**config.mk**
```make
export PLATFORM = asap7
export DESIGN_NAME = half_subtractor_structural
export DESIGN_NICKNAME = d
export VERILOG_FILES = /design/src/rtl/half_sub_cell.sv /design/src/rtl/half_subtractor_structural.sv
export SDC_FILE = /design/constraint.sdc
export NUM_CORES = 1
export LEC_CHECK = 0
export BUFFER_PORTS_ARGS = -buffer_cell BUFx4_ASAP7_75t_R
export CAP_MARGIN = 20
export CORE_MARGIN = 2
export CORE_UTILIZATION = 41
export CORNER = TC
export CTS_CLUSTER_DIAMETER = 10
export DETAILED_ROUTE_END_ITERATION = 8
export GPL_TIMING_DRIVEN = 1
export PLACE_DENSITY = 0.71
export SYNTH_ARGS = -nofsm -noshare
export SYNTH_HDL_FRONTEND = slang
export SYNTH_HIERARCHICAL = 1
export SYNTH_MINIMUM_KEEP_SIZE = 0
export SYNTH_SLANG_ARGS = --single-unit
```
**constraint.sdc**
```tcl
# times in ps, capacitances in fF
create_clock -name clk -period 270 [get_ports clk]
set_input_delay 81 -clock clk [delete_from_list [all_inputs] [get_ports clk]]
set_output_delay 81 -clock clk [all_outputs]
set_load 2 [all_outputs]
```
**src/rtl/half_sub_cell.sv**
```systemverilog
`default_nettype none
// ============================================================================
// Module   : half_sub_cell
// Brief    : Gate-level half subtractor: Y = A ^ B, borrow = ~A & B.
// Revision : 1.0
// ============================================================================
module half_sub_cell (
    input  logic A,
    input  logic B,
    output logic Y,
    output logic borrow
);

    wire w_diff;
    wire w_not_a;
    wire w_borrow;

    xor g_xor_diff   (w_diff,   A,       B);
    not g_not_a      (w_not_a,  A);
    and g_and_borrow (w_borrow, w_not_a, B);

    assign Y      = w_diff;
    assign borrow = w_borrow;

endmodule
`default_nettype wire

```
**src/rtl/half_subtractor_structural.sv**
```systemverilog
`default_nettype none
// ============================================================================
// Module   : half_subtractor_structural
// Brief    : Structural half subtractor with registered outputs and a
//            saturating counter of clock edges that sample borrow=1.
// Revision : 1.0
// ============================================================================
module half_subtractor_structural #(
    parameter int CNT_W = 8
) (
    input  logic             clk,
    input  logic             rst,
    input  logic             A,
    input  logic             B,
    output logic             Y,
    output logic             borrow,
    output logic             Y_q,
    output logic             borrow_q,
    output logic [CNT_W-1:0] borrow_cnt
);

    localparam logic [CNT_W-1:0] c_CNT_MAX = {CNT_W{1'b1}};
    localparam logic [CNT_W-1:0] c_CNT_ONE = {{(CNT_W-1){1'b0}}, 1'b1};

    logic             w_y;
    logic             w_borrow;
    logic             r_y_q;
    logic             r_borrow_q;
    logic [CNT_W-1:0] r_borrow_cnt;

    half_sub_cell u_cell (
        .A      (A),
        .B      (B),
        .Y      (w_y),
        .borrow (w_borrow)
    );

    // Counter holds at all-ones instead of wrapping back to zero.
    always_ff @(posedge clk or posedge rst) begin
        if (rst) begin
            r_y_q        <= 1'b0;
            r_borrow_q   <= 1'b0;
            r_borrow_cnt <= '0;
        end else begin
            r_y_q      <= w_y;
            r_borrow_q <= w_borrow;
            if (w_borrow && (r_borrow_cnt != c_CNT_MAX)) begin
                r_borrow_cnt <= r_borrow_cnt + c_CNT_ONE;
            end
        end
    end

    assign Y          = w_y;
    assign borrow     = w_borrow;
    assign Y_q        = r_y_q;
    assign borrow_q   = r_borrow_q;
    assign borrow_cnt = r_borrow_cnt;

endmodule
`default_nettype wire

```
==> results of run 1 <==
==> per-layer routing <==
metal / vias to the layer above / track usage [%] / wire, µm
M7: - / 0 / 0
M6: 0 / 0 / 0
M5: 0 / 1.16 / 6
M4: 11 / 2.48 / 18
M3: 27 / 5.15 / 68
M2: 290 / 5.06 / 51
M1: 214 / - / -
==> worst max path at each step <==
stage / startpoint / endpoint / slack (ps) / cells past startpoint
6_report: A / borrow / 15 / 4
5_1_grt: borrow_cnt[3]$_DFFE_PP0P_ / borrow_cnt[3] / 9 / 2
4_1_cts: A / borrow / 14 / 4
3_5_place_dp: A / borrow / 14 / 4
3_3_place_gp: A / borrow / 15 / 4
2_1_floorplan: A / borrow_cnt[4]$_DFFE_PP0P_ / 54 / 5
==> kinds of logic (layout without fill, tap and decap cells) <==
kind of cell | after synthesis | count (layout) | share of synthesized area (%)
AO/OA/AOI/OAI | 9 | 9 | 13.7
XOR/XNOR | 2 | 2 | 4.71
buffers and inverters | 13 | 31 | 7.65
flip-flops | 10 | 10 | 51.0
other | 1 | 10 | 0.588
AND/OR/NAND/NOR | 17 | 17 | 22.4
==> layout make-up <==
class,instances,area [µm²]
Fill cell,97,6.39
Clock buffer,3,0.219
Timing Repair Buffer,15,1.53
Sequential cell,10,3.79
Multi-Input combinational cell,28,3.03
Tie cell,10,0.437
Tap cell,30,0.875
Inverter,13,0.569
==> per-stage QoR <==
step | setup slack, ps | std cells | hold slack (ps) | utilization [%]
after floorplan | 53.6 | 61 | 64.0 | -
after global placement | 14.9 | 106 | 68.6 | 60.8
after detailed placement | 14.3 | 106 | 68.5 | 60.8
after CTS | 14.1 | 109 | 59.4 | 62.1
after global routing | 8.99 | 109 | 58.3 | 62.1
final | 14.6 | 109 | 59.8 | 62.1
==> flip-flops by register name, summed over array words and instances, names as in the netlist <==
register and flops:
borrow_q 1, borrow_cnt 8, Y_q 1
==> synthesized netlist by cell type, types with 2 or more instances <==
| cell type | n | area (µm²) |
|---|---|---|
| INVx1 | 13 | 0.569 |
| DFFASRHQNx1 | 10 | 3.79 |
| OR3x1 | 5 | 0.437 |
| AOI21x1 | 4 | 0.467 |
| OR2x2 | 3 | 0.262 |
| AND3x1 | 2 | 0.175 |
| OA21x2 | 2 | 0.204 |
| OR5x1 | 2 | 0.233 |
==> where the power goes <==
part / total, mW / internal (mW) / switching (mW)
clock network: 0.0255 / 0.0114 / 0.0140
registers: 0.0895 / 0.0656 / 0.0239
logic: 0.0956 / 0.0516 / 0.0440
==> worst register-to-register path, delay by kind of cell, from the launching register on <==
family	cells	stage delay [ps]
flip-flops	1	78
AO/OA/AOI/OAI	1	41
XOR/XNOR	1	14
AND/OR/NAND/NOR	1	58
==> impl_results.md, run 1 <==
- Status: finished, final reports clean
- Final min period: around 260 ps
- Final setup vio count: 0
- Seq/Total Area, Yosys: 51.0%
- Cell variety after synth: 19
- WP data arrival: roughly 170 ps
- Worst hold stages: 2
- Vias per inst: roughly 5.0
- Slew headroom: around three quarters
- Ys flop type: DFFASRHQNx1
- RSZ-0062 raised after global routing: no
- Max Fclk: 3920 MHz
- Worst Setup End Kind: output port
- FFs w/ async S/R, synth: 100%
- Avg Cell Area, Syn: about 0.14 µm²
- CP Launch Type: primary input
- Worst reg2reg endpoint: borrow_cnt[1]$_DFFE_PP0P_
- Commonest non-fill, non-tap cell in the layout: BUFx4
- Max Cap Viol: 0
- Total CTS buffers: 3
- Vias in the first global route: around 520
- Setup TNS Final: 0 ps
- Die height: between 8 and 9 µm
- Worst skew pair latency: about 39 ps
- YS warnings: 33
- H-tree levels: 1
- Die extent in x: just over 8 µm
- Critical Path RT: around 190 ps
- DRT Pass-1 Iters: 2
- Pwr per Cell Area: around 20000 nW/µm²
- Hold EP: Y_q$_DFF_PP0_
- Reg2reg setup slack: a little under 60 ps
- First-pass GRT wire length: about 240 µm
- Most used cell along the critical path: BUFx4
- Die area: roughly 68 µm²
- Sink Count: 10
- Reg clk slew, reported paths: between 15 and 20 ps
- CORE AREA: 16.8 µm²
- Ports: 16
- Post-CTS Setup Bufs: 0
- Peak supply drop: 4.18 mV
- CTS max path bufs: 2
- # hold bufs at CTS: 0
- Syn-to-layout area delta: 40.6%
- IO Port Bufs: 15
- GR Overflow Total: 0
- Critical path cell sequence: BUFx4, INVx1, AND2x2, BUFx4
- Reg2Reg Launch Point: borrow_cnt[3]$_DFFE_PP0P_
- Share of layout cells above drive strength 1: between 30% and 40%
- Mapped Cells: between 50 and 60
- Tot Pwr: 0.211 mW
- FF-to-FF path depth: 3
- Cell family with most CP delay: buffers and inverters
- Tcrit/Tclk final: 94.6%
- WL final: between 100 and 150 µm
- Leakage power figure: between 6 and 7 nW
- Remaining DRCs: 0
- Fin nets: between 80 and 90
- CTS tree: done
- Post-DP HPWL: around 120 µm
- CP max stage cell: BUFx4
- Cell area after layout: between 10 and 15 µm²
- Final RePlAce weighted congestion: 0.528
- Total number of vias: 542
- Largest net degree at the start of global routing: 11
- Least-Margin Pin Slew: about 83 ps
- N_diodes: 0
- Count of final max-slew check failures: 0
- CP bufs+invs: 3
- HP Start: B
- Routed wire per std cell: approximately 1.3 µm
- Mapped cell area: 7.44 µm²
- Most frequent cells in the layout: BUFx4 (15), INVx1 (13), DFFASRHQNx1 (10), TIEHIx1 (10), OR3x1 (5)
- Critical Path Fanout Max: 8
- Crit Path Class: primary input to output port
- Dpl cell area: a little over 10 µm²
- GRT Overall Usage: 2.80%
- Final hold violations: 0
- Initial core utilization: between 40% and 50%
- DR iter-0 viols: 25
- Post-route ant nets: 0
- Rows: 15
- Seq cells post-synth: 10
- Hold Path Class: primary input to flip-flop
- Root buffer cell: BUFx2
- Max stage delay on crit path: around 31 ps
- Post-CTS Resized: 0
- Clk_skew: roughly 2.1 ps
Power figures use the tool's default switching activity.
==> inputs of run 2 (changes only) <==
--- a/config.mk
+++ b/config.mk
@@ -5,15 +5,15 @@
 export SDC_FILE = /design/constraint.sdc
 export NUM_CORES = 1
 export LEC_CHECK = 0
-export BUFFER_PORTS_ARGS = -buffer_cell BUFx4_ASAP7_75t_R
 export CAP_MARGIN = 20
 export CORE_MARGIN = 2
 export CORE_UTILIZATION = 41
 export CORNER = TC
 export CTS_CLUSTER_DIAMETER = 10
 export DETAILED_ROUTE_END_ITERATION = 8
+export DONT_BUFFER_PORTS = 1
 export GPL_TIMING_DRIVEN = 1
-export PLACE_DENSITY = 0.71
+export PLACE_DENSITY = 0.63
 export SYNTH_ARGS = -nofsm -noshare
 export SYNTH_HDL_FRONTEND = slang
 export SYNTH_HIERARCHICAL = 1
==> impl_results.md, run 2 (synthesized netlist as in run 1, its figures left out) <==
- Status: finished, final reports clean
- Critical Path RT: 189 ps (about the same)
- Placed insts: 92 (-13%)
- Largest net degree at the start of global routing: 11 (unchanged)
- Final setup vio count: 0 (unchanged)
- RSZ-0062 raised after global routing: no
- Vias in the first global route: 437 (-17%)
- Final hold violations: 0 (unchanged)
- Initial core utilization: 44.2% (unchanged)
- H-tree levels: 1 (unchanged)
- Most frequent cells in the layout: INVx1 (13), DFFASRHQNx1 (10), TIEHIx1 (10), OR3x1 (5), AOI21x1 (4)
- Leakage power figure: 4.85 nW (-27%)
- Peak supply drop: 4.38 mV (+4.6%)
- CP bufs+invs: 1 (-2)
- First-pass GRT wire length: 226 µm (-6.6%)
- Critical Path Fanout Max: 6 (-2)
- GRT Overall Usage: 2.76% (-0.041 points)
- Die area: 68.2 µm² (unchanged)
- Seq pwr share: 46.5% (+4.0 points)
- Clock power frac: 13.8% (+1.7 points)
- Root buffer cell: BUFx2
- Fin nets: 71 (-16%)
- Die extent in x: 8.26 µm (unchanged)
- Hold Path Class: primary input to asynchronous set/reset pin
- Post-route ant nets: 0 (unchanged)
- # hold bufs at CTS: 0 (unchanged)
- Post-DP HPWL: 118 µm (-1.0%)
- Ports: 16 (unchanged)
- DRT Pass-1 Iters: 3 (+1)
- Critical path cell sequence: INVx1
- Clk_skew: 2.29 ps (+0.189 ps)
- Commonest non-fill, non-tap cell in the layout: INVx1
- Count of final max-slew check failures: 0 (unchanged)
- Total CTS buffers: 3 (unchanged)
- Crit Path Class: flip-flop to output port
- DR iter-0 viols: 12 (-52%)
- CP Launch Type: flip-flop
- N_diodes: 0 (unchanged)
- Worst skew pair latency: 39 ps (about the same)
- WP data arrival: 150 ps (-24 ps)
- GR Overflow Total: 0 (unchanged)
- Share of layout cells above drive strength 1: 16.9% (-15 points)
- IO Port Bufs: 0 (-15)
- Vias per inst: 5.12 (+2.9%)
- Logic gate share of total power: 39.7% (-5.7 points)
- Rows: 15 (unchanged)
- Syn-to-layout area delta: 21.2%
- Final min period: 231 ps (-24.0 ps)
- Number of flip-flops under the largest register name: 8 (unchanged)
- Total number of vias: 486 (-10%)
- Worst Setup End Kind: output port
- Post-CTS Resized: 0 (unchanged)
- CORE AREA: 16.8 µm² (unchanged)
- Setup TNS Final: 0 ps (unchanged)
- Switching part of the total: 42.2% (+3.3 points)
- Cell family with most CP delay: flip-flops
- Remaining DRCs: 0 (unchanged)
- Max Fclk: 4320 MHz (+10%)
- WL final: 144 µm (-0.69%)
- CTS tree: done
- Max stage delay on crit path: 78 ps (+47 ps)
- P_int: 0.106 mW (-17%)
- Final RePlAce weighted congestion: 0.500 (-5.2%)
- Routed wire per std cell: 1.52 µm (+14%)
- Sink Count: 10 (unchanged)
- Post-CTS Setup Bufs: 0 (unchanged)
- CTS max path bufs: 2 (unchanged)
- Tcrit/Tclk final: 85.7% (-8.9 points)
- Max Cap Viol: 0 (unchanged)
- Least-Margin Pin Slew: 83.6 ps (+0.827 ps)
- Reg clk slew, reported paths: 19 ps (about the same)
- Slew headroom: 73.9% (-0.26 points)
- Non-Filler Instances: 95 (-13%)
- Die height: 8.26 µm (unchanged)
- Pwr per Cell Area: 20400 nW/µm² (+1.3%)
- CP max stage cell: DFFASRHQNx1
- Psw: 0.0776 mW (-5.3%)
-- run 2: cell types whose count changed in the layout (fill, tap and decap cells not counted) --
| cell | change |
|---|---|
| BUFx4 | -15 |
| BUFx3 | +1 |
-- run 2: final cells by class --
| class | instances | area (µm²) |
|---|---|---|
| fillers | 91 | 7.83 |
| flip-flops and latches | 10 | 3.79 |
| multi-input cells | 28 | 3.03 |
| well taps | 30 | 0.875 |
| inverters | 13 | 0.569 |
| tie cells | 10 | 0.437 |
| clock buffers | 3 | 0.219 |
| repair buffers | 1 | 0.0875 |
-- run 2: through the flow --
step | power, mW | hold slack (ps) | util (%) | setup slack [ps] | cell area [µm²]
after detailed placement | 0.161 | 68.4 | 52.2 | 45.0 | 8.79
after floorplan | 0.148 | 64.0 | - | 53.6 | 7.83
final | 0.184 | 40.1 | 53.5 | 38.6 | 9.01
after CTS | 0.186 | 41.3 | 53.5 | 36.6 | 9.01
after global placement | 0.161 | 68.2 | 52.2 | 45.6 | 8.79
after global routing | 0.193 | 39.6 | 53.5 | 30.3 | 9.01
-- run 2: per-layer routing --
metal | share of wire [%] | GRT usage [%] | up-vias | routed length, µm
M1 | - | - | 185 | -
M2 | 35 | 5.23 | 268 | 51
M3 | 47 | 4.92 | 24 | 68
M4 | 13 | 2.24 | 9 | 19
M5 | 3.5 | 1.29 | 0 | 5
M6 | 0 | 0 | 0 | 0
M7 | 0 | 0 | - | 0
-- run 2: worst paths after layout --
check | startpoint | to | slack, ps | depth (start not counted)
worst max-delay path | borrow_cnt[3]$_DFFE_PP0P_ | borrow_cnt[3] | 39 | 1
worst min register to register | borrow_cnt[4]$_DFFE_PP0P_ | borrow_cnt[4]$_DFFE_PP0P_ | 67 | 1
min in group clk | A | Y_q$_DFF_PP0_ | 42 | 1
max in group asynchronous | rst | borrow_q$_DFF_PP0_ | 209 | 1
worst min-delay path | rst | Y_q$_DFF_PP0_ | 40 | 1
worst max register to register | borrow_cnt[0]$_DFFE_PP0P_ | borrow_cnt[6]$_DFFE_PP0P_ | 62 | 3
-- run 2: power by group through the flow --
stage                     registers (mW)  logic (mW)  clock network, mW
after global placement            0.0869      0.0737                  0
after global routing              0.0871      0.0776             0.0285
after CTS                         0.0857      0.0745             0.0259
after floorplan                   0.0875      0.0606                  0
after detailed placement          0.0868      0.0743                  0
final                             0.0854      0.0731             0.0254
